**config.mk**
```make
export PLATFORM = asap7
export DESIGN_NAME = renkon_pool_writer_flat
export DESIGN_NICKNAME = d
export VERILOG_FILES = /design/src/rtl/renkon_pool_writer_if.sv /design/src/rtl/renkon_pool_writer.sv /design/src/flat_wrapper.sv
export SDC_FILE = /design/constraint.sdc
export NUM_CORES = 1
export LEC_CHECK = 0
export ABC_CLOCK_PERIOD_IN_PS = 1290
export BUFFER_PORTS_ARGS = -buffer_cell BUFx2_ASAP7_75t_R
export CAP_MARGIN = 5
export CORE_MARGIN = 1
export CORE_UTILIZATION = 32
export CORNER = TC
export DETAILED_ROUTE_END_ITERATION = 6
export HOLD_SLACK_MARGIN = 12.0
export PLACE_DENSITY = 0.47
export SYNTH_ARGS = -nofsm -noshare
export SYNTH_HDL_FRONTEND = slang
export SYNTH_SLANG_ARGS = --single-unit
```
**constraint.sdc**
```tcl
# times in ps, capacitances in fF
create_clock -name clk -period 1290 [get_ports clk]
set_clock_uncertainty 15 [all_clocks]
set_input_delay 322.5 -clock clk [delete_from_list [all_inputs] [get_ports clk]]
set_output_delay 322.5 -clock clk [all_outputs]
set_load 1 [all_outputs]
```
**src/rtl/renkon_pool_writer_if.sv**
```systemverilog
// ctrl_bus: start/valid/stop pulse stream between the pool datapath and its consumers.
interface ctrl_bus;
    logic start;
    logic valid;
    logic stop;

    modport master (output start, output valid, output stop);
    modport slave  (input  start, input  valid, input  stop);
endinterface

```
**src/rtl/renkon_pool_writer.sv**
```systemverilog
// renkon_pool_writer: turns the pool stage's start/valid/stop stream into linear
// writes to the output feature RAM, checks the write count against out_size^2
// and pulses ack to the layer sequencer when the frame is done.
// Optional feature: define RENKON_POOL_WRITER_RELU_EN to clamp negative data to 0.
//
//   state    | meaning
//   ---------+-----------------------------------------------------------
//   S_WAIT   | idle, waiting for a start; ack pulses here after a frame
//   S_ACTIVE | frame open, each valid becomes one write (until count full)
//   S_FLUSH  | one cycle after stop; last write may still be on the port
module renkon_pool_writer #(
    parameter int LWIDTH = 10,
    parameter int DWIDTH = 16,
    parameter int AWIDTH = 12
) (
    input  logic              clk,
    input  logic              xrst,
    ctrl_bus.slave            in_ctrl,
    input  logic [DWIDTH-1:0] in_data,
    input  logic [LWIDTH-1:0] out_size,
    input  logic [AWIDTH-1:0] base_addr,
    output logic              mem_we,
    output logic [AWIDTH-1:0] mem_addr,
    output logic [DWIDTH-1:0] mem_wdata,
    output logic              busy,
    output logic              ack,
    output logic              err
);

    localparam int CW = 2 * LWIDTH;

    typedef enum logic [1:0] {S_WAIT, S_ACTIVE, S_FLUSH} state_t;

    state_t            r_state;
    logic [CW-1:0]     r_expect;
    logic [CW-1:0]     r_cnt;
    logic [AWIDTH-1:0] r_base;
    logic              r_mem_we;
    logic [AWIDTH-1:0] r_mem_addr;
    logic [DWIDTH-1:0] r_mem_wdata;
    logic              r_busy;
    logic              r_ack;
    logic              r_err;

    logic [CW-1:0]     w_expect;
    logic              w_room;
    logic              w_wr;
    logic [CW-1:0]     w_cnt_next;
    logic [AWIDTH-1:0] w_addr;
    logic [DWIDTH-1:0] w_wdata;

    // Frame size is squared once at start so the per-beat compare is a plain magnitude check.
    assign w_expect   = CW'(out_size) * CW'(out_size);
    assign w_room     = (r_cnt < r_expect);
    assign w_wr       = in_ctrl.valid && w_room;
    // Count including a valid in this cycle, so a same-cycle valid+stop is judged correctly.
    assign w_cnt_next = r_cnt + CW'(w_wr);
    // Address wraps modulo 2^AWIDTH; overflow into the upper count bits is dropped on purpose.
    assign w_addr     = r_base + r_cnt[AWIDTH-1:0];

`ifdef RENKON_POOL_WRITER_RELU_EN
    assign w_wdata = in_data[DWIDTH-1] ? '0 : in_data;
`else
    assign w_wdata = in_data;
`endif

    // Frame sequencer with registered memory port and status outputs.
    always_ff @(posedge clk or negedge xrst) begin
        if (!xrst) begin
            r_state     <= S_WAIT;
            r_expect    <= '0;
            r_cnt       <= '0;
            r_base      <= '0;
            r_mem_we    <= 1'b0;
            r_mem_addr  <= '0;
            r_mem_wdata <= '0;
            r_busy      <= 1'b0;
            r_ack       <= 1'b0;
            r_err       <= 1'b0;
        end else begin
            r_mem_we <= 1'b0;
            r_ack    <= 1'b0;
            case (r_state)
                S_WAIT: begin
                    if (in_ctrl.start) begin
                        r_state  <= S_ACTIVE;
                        r_busy   <= 1'b1;
                        r_expect <= w_expect;
                        r_base   <= base_addr;
                        r_cnt    <= '0;
                        r_err    <= 1'b0;
                    end
                end
                S_ACTIVE: begin
                    if (in_ctrl.valid) begin
                        if (w_room) begin
                            r_mem_we    <= 1'b1;
                            r_mem_addr  <= w_addr;
                            r_mem_wdata <= w_wdata;
                            r_cnt       <= w_cnt_next;
                        end else begin
                            r_err <= 1'b1;
                        end
                    end
                    if (in_ctrl.stop) begin
                        r_state <= S_FLUSH;
                        if (w_cnt_next != r_expect) begin
                            r_err <= 1'b1;
                        end
                    end
                end
                S_FLUSH: begin
                    r_state <= S_WAIT;
                    r_busy  <= 1'b0;
                    r_ack   <= 1'b1;
                end
                default: begin
                    r_state <= S_WAIT;
                    r_busy  <= 1'b0;
                end
            endcase
        end
    end

    assign mem_we    = r_mem_we;
    assign mem_addr  = r_mem_addr;
    assign mem_wdata = r_mem_wdata;
    assign busy      = r_busy;
    assign ack       = r_ack;
    assign err       = r_err;

endmodule

```
**src/flat_wrapper.sv**
```systemverilog
// flat-port wrapper written by rule: the top's interface ports become plain ports
module renkon_pool_writer_flat 
#(
    parameter int LWIDTH = 10,
    parameter int DWIDTH = 16,
    parameter int AWIDTH = 12
)
  (clk, xrst, in_data, out_size, base_addr, mem_we, mem_addr, mem_wdata, busy, ack, err, in_ctrl_start, in_ctrl_valid, in_ctrl_stop);
  ctrl_bus in_ctrl_i ();
  input  logic clk;
  input  logic xrst;
  input  logic [DWIDTH-1:0] in_data;
  input  logic [LWIDTH-1:0] out_size;
  input  logic [AWIDTH-1:0] base_addr;
  output logic mem_we;
  output logic [AWIDTH-1:0] mem_addr;
  output logic [DWIDTH-1:0] mem_wdata;
  output logic busy;
  output logic ack;
  output logic err;
  input wire logic [$bits(in_ctrl_i.start)-1:0] in_ctrl_start;
  input wire logic [$bits(in_ctrl_i.valid)-1:0] in_ctrl_valid;
  input wire logic [$bits(in_ctrl_i.stop)-1:0] in_ctrl_stop;
  assign in_ctrl_i.start = in_ctrl_start;
  assign in_ctrl_i.valid = in_ctrl_valid;
  assign in_ctrl_i.stop = in_ctrl_stop;
  renkon_pool_writer #(.LWIDTH(LWIDTH), .DWIDTH(DWIDTH), .AWIDTH(AWIDTH)) u_core (.clk(clk), .xrst(xrst), .in_ctrl(in_ctrl_i), .in_data(in_data), .out_size(out_size), .base_addr(base_addr), .mem_we(mem_we), .mem_addr(mem_addr), .mem_wdata(mem_wdata), .busy(busy), .ack(ack), .err(err));
endmodule
```
**asap7_excerpts/config.mk**
```make
# From asap7/config.mk (excerpt)
# A value set with ?= is a default, which the design's own settings replace.
export DONT_USE_CELLS          = *x1p*_ASAP7* *xp*_ASAP7*
export DONT_USE_CELLS          += SDF* ICG*
export PLACE_DENSITY ?= 0.60
export MIN_ROUTING_LAYER       ?= M2
export MIN_CLK_ROUTING_LAYER   ?= M4
export MAX_ROUTING_LAYER       ?= M7
```
**asap7_excerpts/tech.lef**
```lef
# From asap7/lef/asap7_tech_1x_201209.lef (excerpt)
LAYER M2
  TYPE ROUTING ;
  DIRECTION HORIZONTAL ;
  WIDTH 0.018 ;
  PITCH 0.045 0.036 ;
END M2
LAYER M3
  TYPE ROUTING ;
  DIRECTION VERTICAL ;
  PITCH 0.036 ;
  WIDTH 0.018 ;
END M3
LAYER M4
  TYPE ROUTING ;
  DIRECTION HORIZONTAL ;
  PITCH 0.048 ;
  WIDTH 0.024 ;
END M4
LAYER M5
  TYPE ROUTING ;
  DIRECTION VERTICAL ;
  PITCH 0.048 ;
  WIDTH 0.024 ;
END M5
LAYER M6
  TYPE ROUTING ;
  DIRECTION HORIZONTAL ;
  PITCH 0.064 ;
  WIDTH 0.032 ;
END M6
LAYER M7
  TYPE ROUTING ;
  DIRECTION VERTICAL ;
  PITCH 0.064 ;
  WIDTH 0.032 ;
  TYPE ROUTING ;
  DIRECTION VERTICAL ;
END M7
# From asap7/lef/asap7sc7p5t_28_R_1x_220121a.lef (excerpt)
SITE asap7sc7p5t
  CLASS CORE ;
  SIZE 0.054 BY 0.270 ;
END asap7sc7p5t
```
**asap7_excerpts/setRC.tcl**
```tcl
# From asap7/setRC.tcl (excerpt)
# Resistance in kohm and capacitance in fF, per um of wire. Final timing uses extracted values instead.
set_layer_rc -layer M2 -resistance 4.62311E-02 -capacitance 1.84542E-01
set_layer_rc -layer M3 -resistance 3.63251E-02 -capacitance 1.53955E-01
set_layer_rc -layer M4 -resistance 2.03083E-02 -capacitance 1.89434E-01
set_layer_rc -layer M5 -resistance 1.93005E-02 -capacitance 1.71593E-01
set_layer_rc -layer M6 -resistance 1.18619E-02 -capacitance 1.76146E-01
set_layer_rc -layer M7 -resistance 1.25311E-02 -capacitance 1.47030E-01
set_wire_rc -signal -resistance 3.23151E-02 -capacitance 1.73323E-01
set_wire_rc -clock -resistance 5.13971E-02 -capacitance 1.44549E-01
```
**asap7_excerpts/cells.lib**
```liberty
/* An excerpt, not the whole library; the values are those that the flow read. Cells: for some kinds
   of gate, the type with the most total area after synthesis. Some cells of the worst setup path
   after synthesis are included. Delay tables are given for some arcs of that path. The other tables
   are samples, cut to their first index points. Units and nominal conditions, the same in each
   file, are given once. Other cells, attributes and tables are omitted. */
/* asap7/lib/NLDM/asap7sc7p5t_AO_RVT_TT_nldm_211120.lib.gz */
library (asap7sc7p5t_AO_RVT_TT_nldm_211120) {
  delay_model : table_lookup;
  capacitive_load_unit (1,ff);
  leakage_power_unit : "1pW";
  time_unit : "1ps";
  voltage_unit : "1V";
  nom_temperature : 25;
  nom_voltage : 0.7;
  operating_conditions (PVT_0P7V_25C) {
    process : 1;
    temperature : 25;
    voltage : 0.7;
  }
  cell (AO21x1_ASAP7_75t_R) {
    area : 0.08748;
    leakage_power () {
      value : 121.333;
    }
    pin (Y) {
      direction : output;
      function : "(A1 * A2) + (B)";
      max_capacitance : 46.08;
    }
    pin (A1) {
      direction : input;
      capacitance : 0.556025;
      rise_capacitance : 0.556025;
      fall_capacitance : 0.547479;
    }
    pin (A2) {
      direction : input;
      capacitance : 0.57002;
      rise_capacitance : 0.57002;
      fall_capacitance : 0.56961;
    }
    pin (B) {
      direction : input;
      capacitance : 0.570737;
      rise_capacitance : 0.56451;
      fall_capacitance : 0.570737;
    }
  }
}
/* asap7/lib/NLDM/asap7sc7p5t_INVBUF_RVT_TT_nldm_220122.lib.gz */
library (asap7sc7p5t_INVBUF_RVT_TT_nldm_211120) {
  lu_table_template (delay_template_7x7_x1) {
    variable_1 : input_net_transition;
    variable_2 : total_output_net_capacitance;
  }
  cell (BUFx2_ASAP7_75t_R) {
    area : 0.0729;
    pin (Y) {
      direction : output;
      function : "A";
      max_capacitance : 92.16;
      timing () {
        related_pin : "A";
        timing_sense : positive_unate;
        timing_type : combinational;
        cell_rise (delay_template_7x7_x1) {
          index_1 ("5, 10, 20, 40, 80, 160, 320");
          index_2 ("1.44, 2.88, 5.76, 11.52, 23.04, 46.08, 92.16");
          values ( \
            "17.1391, 20.4947, 26.5415, 38.1179, 60.9729, 106.576, 197.685", \
            "18.9382, 22.2233, 28.3809, 39.8884, 62.7182, 108.327, 199.436", \
            "22.2077, 25.515, 31.5351, 43.0399, 65.9169, 111.526, 202.637", \
            "27.6291, 31.04, 37.1229, 48.6769, 71.4952, 117.088, 208.215", \
            "34.9755, 38.488, 44.615, 56.2311, 79.1033, 124.755, 215.846", \
            "44.65, 48.4698, 54.6971, 66.3408, 89.2373, 135.164, 226.117", \
            "56.8816, 61.3067, 67.9985, 79.7046, 102.412, 148.057, 239.265" \
          );
        }
      }
    }
    pin (A) {
      direction : input;
      capacitance : 0.534279;
      rise_capacitance : 0.534279;
      fall_capacitance : 0.53423;
    }
  }
}
/* asap7/lib/NLDM/asap7sc7p5t_SEQ_RVT_TT_nldm_220123.lib */
library (asap7sc7p5t_SEQ_RVT_TT_nldm_220123) {
  power_lut_template (passive_power_template_7x1) {
    variable_1 : input_transition_time;
  }
  cell (DFFASRHQNx1_ASAP7_75t_R) {
    area : 0.37908;
    leakage_power () {
      value : 288.555;
    }
    pin (QN) {
      direction : output;
      function : "IQN";
      max_capacitance : 46.08;
    }
    pin (CLK) {
      direction : input;
      capacitance : 0.462899;
      rise_capacitance : 0.462899;
      fall_capacitance : 0.461096;
      internal_power () {
        when : "(!D * !RESETN * !SETN * !QN)";
        rise_power (passive_power_template_7x1) {
          index_1 ("5, 10, 20");
          values ( \
            "0.267014, 0.264108, 0.259228" \
          );
        }
      }
    }
    pin (D) {
      direction : input;
      capacitance : 0.561679;
      rise_capacitance : 0.561679;
      fall_capacitance : 0.558755;
    }
    pin (RESETN) {
      direction : input;
      capacitance : 0.73979;
      rise_capacitance : 0.73979;
      fall_capacitance : 0.737324;
    }
    pin (SETN) {
      direction : input;
      capacitance : 1.07945;
      rise_capacitance : 1.07724;
      fall_capacitance : 1.07945;
    }
    ff (IQN,IQNN) {
      clear : "!SETN";
      clocked_on : "CLK";
      next_state : "!D";
      preset : "!RESETN";
    }
  }
}
/* asap7/lib/NLDM/asap7sc7p5t_SIMPLE_RVT_TT_nldm_211120.lib.gz */
library (asap7sc7p5t_SIMPLE_RVT_TT_nldm_211120) {
  lu_table_template (delay_template_7x7_x1) {
    variable_1 : input_net_transition;
    variable_2 : total_output_net_capacitance;
  }
  power_lut_template (power_template_7x7_x1) {
    variable_1 : input_transition_time;
    variable_2 : total_output_net_capacitance;
  }
  cell (AND2x2_ASAP7_75t_R) {
    area : 0.08748;
    leakage_power () {
      value : 149.786;
    }
    pin (Y) {
      direction : output;
      function : "(A * B)";
      max_capacitance : 92.16;
      timing () {
        related_pin : "B";
        timing_sense : positive_unate;
        timing_type : combinational;
        cell_rise (delay_template_7x7_x1) {
          index_1 ("5, 10, 20, 40, 80, 160, 320");
          index_2 ("1.44, 2.88, 5.76, 11.52, 23.04, 46.08, 92.16");
          values ( \
            "19.3874, 22.9997, 29.2926, 41.028, 63.9819, 109.645, 200.823", \
            "21.042, 24.6474, 30.9179, 42.684, 65.5665, 111.298, 202.421", \
            "24.0901, 27.6689, 33.958, 45.7099, 68.6626, 114.338, 205.529", \
            "29.1856, 32.8519, 39.2134, 50.9233, 73.883, 119.549, 210.757", \
            "35.9253, 39.6315, 46.0417, 57.8838, 80.9535, 126.654, 217.862", \
            "44.7857, 48.6958, 55.1477, 66.9493, 90.0904, 136.087, 227.247", \
            "55.5272, 59.9823, 66.7524, 78.5316, 101.355, 147.208, 238.648" \
          );
        }
      }
    }
    pin (A) {
      direction : input;
      capacitance : 0.483326;
      rise_capacitance : 0.483326;
      fall_capacitance : 0.470103;
    }
    pin (B) {
      direction : input;
      capacitance : 0.526322;
      rise_capacitance : 0.526025;
      fall_capacitance : 0.526322;
    }
  }
  cell (FAx1_ASAP7_75t_R) {
    area : 0.20412;
    leakage_power () {
      value : 212.189;
    }
    pin (CON) {
      direction : output;
      function : "(!A * !B) + (!A * !CI) + (!B * !CI)";
      max_capacitance : 46.08;
    }
    pin (SN) {
      direction : output;
      function : "(A * B * !CI) + (A * !B * CI) + (!A * B * CI) + (!A * !B * !CI)";
      max_capacitance : 46.08;
    }
    pin (A) {
      direction : input;
      capacitance : 1.82696;
      rise_capacitance : 1.82329;
      fall_capacitance : 1.82696;
    }
    pin (B) {
      direction : input;
      capacitance : 1.99671;
      rise_capacitance : 1.99586;
      fall_capacitance : 1.99671;
    }
    pin (CI) {
      direction : input;
      capacitance : 1.49446;
      rise_capacitance : 1.4923;
      fall_capacitance : 1.49446;
    }
  }
  cell (OR2x2_ASAP7_75t_R) {
    area : 0.08748;
    pin (Y) {
      direction : output;
      function : "(A) + (B)";
      max_capacitance : 92.16;
      timing () {
        related_pin : "A";
        timing_sense : positive_unate;
        timing_type : combinational;
        cell_fall (delay_template_7x7_x1) {
          index_1 ("5, 10, 20, 40, 80, 160, 320");
          index_2 ("1.44, 2.88, 5.76, 11.52, 23.04, 46.08, 92.16");
          values ( \
            "23.2918, 26.7255, 32.4017, 42.4112, 61.4513, 99.0137, 173.956", \
            "24.6665, 28.09, 33.7801, 43.8243, 62.8844, 100.444, 175.38", \
            "27.2694, 30.695, 36.3814, 46.4346, 65.4767, 103.042, 177.969", \
            "31.9169, 35.3714, 41.1203, 51.1075, 70.1353, 107.706, 182.579", \
            "38.7276, 42.3863, 48.3044, 58.5858, 77.6791, 115.239, 190.132", \
            "48.0485, 51.9842, 58.2556, 68.774, 88.0652, 125.72, 200.74", \
            "60.8858, 65.2665, 72.0401, 82.9915, 102.564, 140.017, 214.952" \
          );
        }
      }
    }
    pin (A) {
      direction : input;
      capacitance : 0.506717;
      rise_capacitance : 0.495458;
      fall_capacitance : 0.506717;
    }
    pin (B) {
      direction : input;
      capacitance : 0.520764;
      rise_capacitance : 0.520764;
      fall_capacitance : 0.519559;
    }
  }
  cell (XNOR2x2_ASAP7_75t_R) {
    area : 0.16038;
    leakage_power () {
      value : 236.537;
    }
    pin (Y) {
      direction : output;
      function : "(A * B) + (!A * !B)";
      max_capacitance : 92.16;
      internal_power () {
        related_pin : "B";
        when : "!A";
        rise_power (power_template_7x7_x1) {
          index_1 ("5, 10, 20");
          index_2 ("1.44, 2.88, 5.76");
          values ( \
            "0.489691, 0.497529, 0.505231", \
            "0.485732, 0.493245, 0.500665", \
            "0.479902, 0.487415, 0.495257" \
          );
        }
      }
    }
    pin (A) {
      direction : input;
      capacitance : 0.972655;
      rise_capacitance : 0.968393;
      fall_capacitance : 0.972655;
    }
    pin (B) {
      direction : input;
      capacitance : 0.940348;
      rise_capacitance : 0.940348;
      fall_capacitance : 0.83577;
    }
  }
}
```
; ---- The excerpt's cells in the synthesized netlist
[synth_cells_by_type]
columns = cell, n, area_um2
row1 = DFFASRHQNx1, 85, 32.222
row2 = XNOR2x2, 61, 9.783
row3 = FAx1, 38, 7.757
row4 = AND2x2, 72, 6.299
row5 = AO21x1, 69, 6.036
row6 = BUFx2, 32, 2.333
row7 = OR2x2, 17, 1.487
row8 = types not in the excerpt (40), 478, 44.411
row9 = all cells, 852, 110.327

; ---- Worst setup path after synthesis, arc by arc
; OpenSTA, ideal clock, no wires.
[synth_path_start]
kind = in2reg
input_arrival_ps = 322.5
[synth_path_arcs]
columns = cell, pins, edge_in_out, input_slew_ps, load_fF, arc_delay_ps
row1 = BUFx2, A to Y, rise to rise, 0.0, 5.07, 23.3
row2 = BUFx2, A to Y, rise to rise, 26.0, 6.78, 35.2
row3 = AND2x2, B to Y, rise to rise, 33.5, 2.00, 28.9
row4 = FAx1, B to SN, rise to fall, 14.8, 3.42, 90.5
row5 = FAx1, A to CON, fall to rise, 72.2, 1.49, 42.6
row6 = FAx1, CON to SN, rise to fall, 55.1, 1.39, 25.6
row7 = XOR2x2, A to Y, fall to rise, 51.2, 2.00, 45.8
row8 = FAx1, B to SN, rise to fall, 15.8, 0.62, 38.0
row9 = INVx1, A to Y, fall to rise, 25.2, 1.49, 16.9
row10 = FAx1, CI to SN, rise to fall, 19.7, 0.62, 38.9
row11 = INVx1, A to Y, fall to rise, 24.9, 2.00, 19.0
row12 = FAx1, B to CON, rise to fall, 23.4, 0.62, 20.8
row13 = (+2 left out), n/a, n/a, n/a, n/a, n/a
row14 = INVx1, A to Y, fall to rise, 36.0, 1.49, 19.9
row15 = FAx1, CI to CON, rise to fall, 22.7, 1.95, 27.1
row16 = OR2x2, A to Y, fall to fall, 38.8, 0.96, 30.5
row17 = MAJx2, C to Y, fall to fall, 10.6, 2.10, 30.5
row18 = AND3x1, C to Y, fall to fall, 14.5, 1.50, 21.5
row19 = OA21x2, A2 to Y, fall to fall, 14.6, 0.84, 25.1
row20 = OA221x2, B1 to Y, fall to fall, 9.4, 1.93, 33.9
row21 = MAJx2, C to Y, fall to fall, 15.4, 0.58, 28.2
row22 = OA21x2, A2 to Y, fall to fall, 9.4, 2.13, 26.6
row23 = OA21x2, A2 to Y, fall to fall, 13.7, 0.84, 24.8
row24 = XNOR2x2, B to Y, fall to rise, 9.9, 0.57, 27.7
row25 = AO21x1, A2 to Y, rise to rise, 8.9, 0.56, 17.3
[synth_capture]
arrival_ps = 1102.4
t_required_ps = 1255.9
path_slack_ps = 153.4

==> impl_metrics.tcl <==
set metrics [dict create \
    place_worst_setup_slack_ps 121 \
    endpoint_arrival_time_on_the_critical_path_ps 1125 \
    cap_violations 0 \
    worstRegToRegCells 11 \
    slew-limit-headroom 0.251 \
    period_share 0.847 \
    tightest_slew_ps 240 \
    yosysTopAreaCell "DFFASRHQNx1_ASAP7_75t_R" \
    critPathLaunchType "input port" \
    synth-async-reset-ratio 1.00 \
    detailedPlacementHpwl_mm 1.64 \
    htreeDepth 3 \
    grt_max_degree 67 \
    tritoncts_num_sinks 85 \
    lkg_pwr_nw 83.5 \
    synth-seq-area-share 0.292 \
    hold_slack_ps 48.9 \
    yosys.cell_types.count 47 \
    drt-vias-per-instance 6.58 \
    share_seq_of_total_power 0.287 \
    gr-total-overflow 0 \
    share_comb_of_total_power 0.624 \
    floorplan.initialDensity 0.324 \
    cp_cell_sequence "BUFx2, AND2x2, FAx1, FAx1, XOR2x2, FAx1, INVx1, FAx1, INVx1, FAx1, INVx1, FAx1, INVx1, FAx1, OR2x2, MAJx2, AND3x1, OA21x2, OA221x2, MAJx2, OA21x2, OA21x2, XNOR2x2, AO21x1" \
    switching_power_uw 195 \
    yosysTopAreaCellShare 0.292 \
    clk_pin_slew_ps 27 \
    outcome "finished, final reports clean" \
    wire_per_inst_microns 1.89 \
    layout_min_cycle_time_ps 1093 \
    reg2reg_to "u_core.r_cnt[6]" \
    timing.hold.worst_path_depth 1 \
    hp-start "u_core.r_cnt[19]" \
    synth.cell_area_sq_um 110 \
    n_antenna_cell 0 \
    die_height_microns 20.6 \
    power.share.clock 0.088 \
    timing.rr.start "u_core.r_cnt[9]" \
    switching_share 0.398 \
    ir_worst_vdd_uv 894 \
    detailedRoute.firstPassIterationCount 4 \
    setup-violations-final 0 \
    ys.flop_type "DFFASRHQNx1_ASAP7_75t_R" \
    power_uw 491 \
    wire_length_of_the_first_global_routing_pass_mm 3.50 \
    core.rowCount 68 \
    crit_path_max_incr_delay_ps 97 \
    report.final.hold_viol_count 0 \
    hold_path_class "reg -> reg" \
    critical-path-top-cell-by-count "FAx1_ASAP7_75t_R" \
    num-nets-final 1065 \
    cts-root-to-sink-buffers 2 \
    unrepaired_setup_endpoints_after_global_routing "no" \
    cts_tree "done" \
    layout.cells.most_common_list "INVx1_ASAP7_75t_R, DFFASRHQNx1_ASAP7_75t_R, TIEHIx1_ASAP7_75t_R" \
    totalNegativeSetupSlack_ps 0 \
    area_growth_syn_to_layout_pct 10.6 \
    cts-buffers-inserted 9 \
    finalMaxSlewViolations 0 \
    place.gp.congestion 0.539 \
    yosys_warnings 1 \
    netlist_instances 852 \
    fp.dieArea_sq_um 423 \
    core-area_sq_um 340 \
    dp_cells 1109 \
    critical_path.n_buffers_inverters 5 \
    worst-setup-path-type "in -> reg" \
    clock_latency_on_the_worst_skew_pair_ps 67 \
    via_count 7399 \
    end_kind "flip-flop" \
    layout_commonest_cell "INVx1_ASAP7_75t_R" \
    yosys-top-cells-area "DFFASRHQNx1_ASAP7_75t_R, XNOR2x2_ASAP7_75t_R, FAx1_ASAP7_75t_R" \
    fp.dieW_microns 20.6 \
    cp_top_family "adder cells" \
    crit_path_top_delay_cell "FAx1_ASAP7_75t_R" \
    drive_gt1_frac 0.382 \
    cts.repair.resized 0 \
    ctsHoldBuffers 0 \
    detail-route-antenna-nets 0 \
    worst_ep_required_time_ps 1322 \
    avgSynthCellArea_sq_um 0.129 \
    route.detailed.drc 0 \
    grt_usage 0.0624 \
    number_of_global_route_vias_before_repair 6964 \
    power_density_nw_per_um2 4020 \
    io_buffer_count 74 \
    worst_slack_ps 197 \
    clock_tree.root_cell "BUFx4_ASAP7_75t_R" \
    drt-initial-drc-count 204 \
    rrSetupSlack_ps 625 \
    finish.cell_count_without_fillers 1124 \
    cp_max_fo 16 \
    finalWirelength_mm 2.12 \
    p_int_uw 295 \
    ioPinCount 75 \
    ys_seq_elements 85 \
    min_delay_worst_endpoint "u_core.r_cnt[19]" \
    filler_cell_count 1759 \
    maxClockFrequency_mhz 915 \
    postCtsSetupBuffers 0 \
]
per-stage QoR:
step / util / instance area [sq um]
floorplan: - / 114
global placement: 0.354 / 120
detailed placement: 0.354 / 120
CTS: 0.359 / 122
global route: 0.359 / 122
finish: 0.359 / 122
power by group through the flow:
stage                     clock, mW  combinational (mW)  sequential [mW]
final                        0.0432               0.306            0.141
after global routing         0.0468               0.325            0.144
after CTS                    0.0448               0.310            0.141
after detailed placement          0               0.310            0.144
after global placement            0               0.309            0.143
after floorplan                   0               0.277            0.136
worst max path at each step:
| stage | startpoint | to | slack [ps] | cells past startpoint |
|---|---|---|---|---|
| 2_1_floorplan | out_size[4] | u_core.r_expect[17] | 153 | 25 |
| 3_3_place_gp | out_size[4] | u_core.r_expect[17] | 132 | 24 |
| 3_5_place_dp | out_size[4] | u_core.r_expect[17] | 121 | 24 |
| 4_1_cts | out_size[4] | u_core.r_expect[17] | 194 | 24 |
| 5_1_grt | out_size[4] | u_core.r_expect[18] | 162 | 24 |
| 6_report | out_size[4] | u_core.r_expect[17] | 197 | 24 |
state kept, by name, summed over array words and instances (netlist names):
| signal | cells |
|---|---|
| u_core.ack | 1 |
| u_core.mem_wdata | 16 |
| u_core.r_state | 2 |
| u_core.busy | 1 |
| u_core.mem_addr | 12 |
| u_core.r_base | 12 |
| u_core.r_expect | 19 |
| u_core.r_cnt | 20 |
| u_core.err | 1 |
| u_core.mem_we | 1 |
final cells by class:
cell class / instances / area (sq um) / area share
tie: 85 / 3.72 / 0.0305
multi-input combinational: 589 / 68.8 / 0.564
tap: 136 / 3.97 / 0.0325
sequential: 85 / 32.2 / 0.264
timing repair buffer: 78 / 5.76 / 0.0472
inverter: 136 / 5.95 / 0.0488
clock inverter: 5 / 0.656 / 0.00538
clock buffer: 10 / 0.991 / 0.00813
logic make-up after synthesis:
kind of cell	count (synthesis)	share of synthesized area
AO/OA/AOI/OAI	182	0.181
XOR/XNOR	87	0.127
adder cells (fa/ha/maj)	70	0.108
buffers and inverters	177	0.0843
flip-flops	85	0.292
other	1	0.000396
AND/OR/NAND/NOR	250	0.207
cell usage after synthesis, types with 4 or more instances:
cell	n
AND3x1_ASAP7_75t_R	27
AO22x1_ASAP7_75t_R	5
XNOR2x2_ASAP7_75t_R	61
NOR2x1_ASAP7_75t_R	16
NAND2x1_ASAP7_75t_R	59
OAI22x1_ASAP7_75t_R	4
XOR2x2_ASAP7_75t_R	23
OA21x2_ASAP7_75t_R	41
AND2x2_ASAP7_75t_R	72
BUFx2_ASAP7_75t_R	32
MAJx2_ASAP7_75t_R	31
OAI21x1_ASAP7_75t_R	10
OA211x2_ASAP7_75t_R	16
AOI21x1_ASAP7_75t_R	13
AO32x1_ASAP7_75t_R	5
FAx1_ASAP7_75t_R	38
AO221x1_ASAP7_75t_R	5
OR4x1_ASAP7_75t_R	6
OR5x1_ASAP7_75t_R	7
BUFx6f_ASAP7_75t_R	4
AO21x1_ASAP7_75t_R	69
AND4x2_ASAP7_75t_R	4
INVx1_ASAP7_75t_R	136
OR2x2_ASAP7_75t_R	17
BUFx3_ASAP7_75t_R	5
DFFASRHQNx1_ASAP7_75t_R	85
OR3x1_ASAP7_75t_R	26
OR4x2_ASAP7_75t_R	6
metal layers:
metal / routed length [microns] / vias to the layer above / track usage
M3: 1030 / 250 / 0.122
M5: 62 / 0 / 0.0178
M4: 100 / 53 / 0.00983
M7: 0 / - / 0
M6: 0 / 0 / 0
M2: 935 / 4211 / 0.154
M1: - / 2885 / -
(Power assumes the default switching activity.)
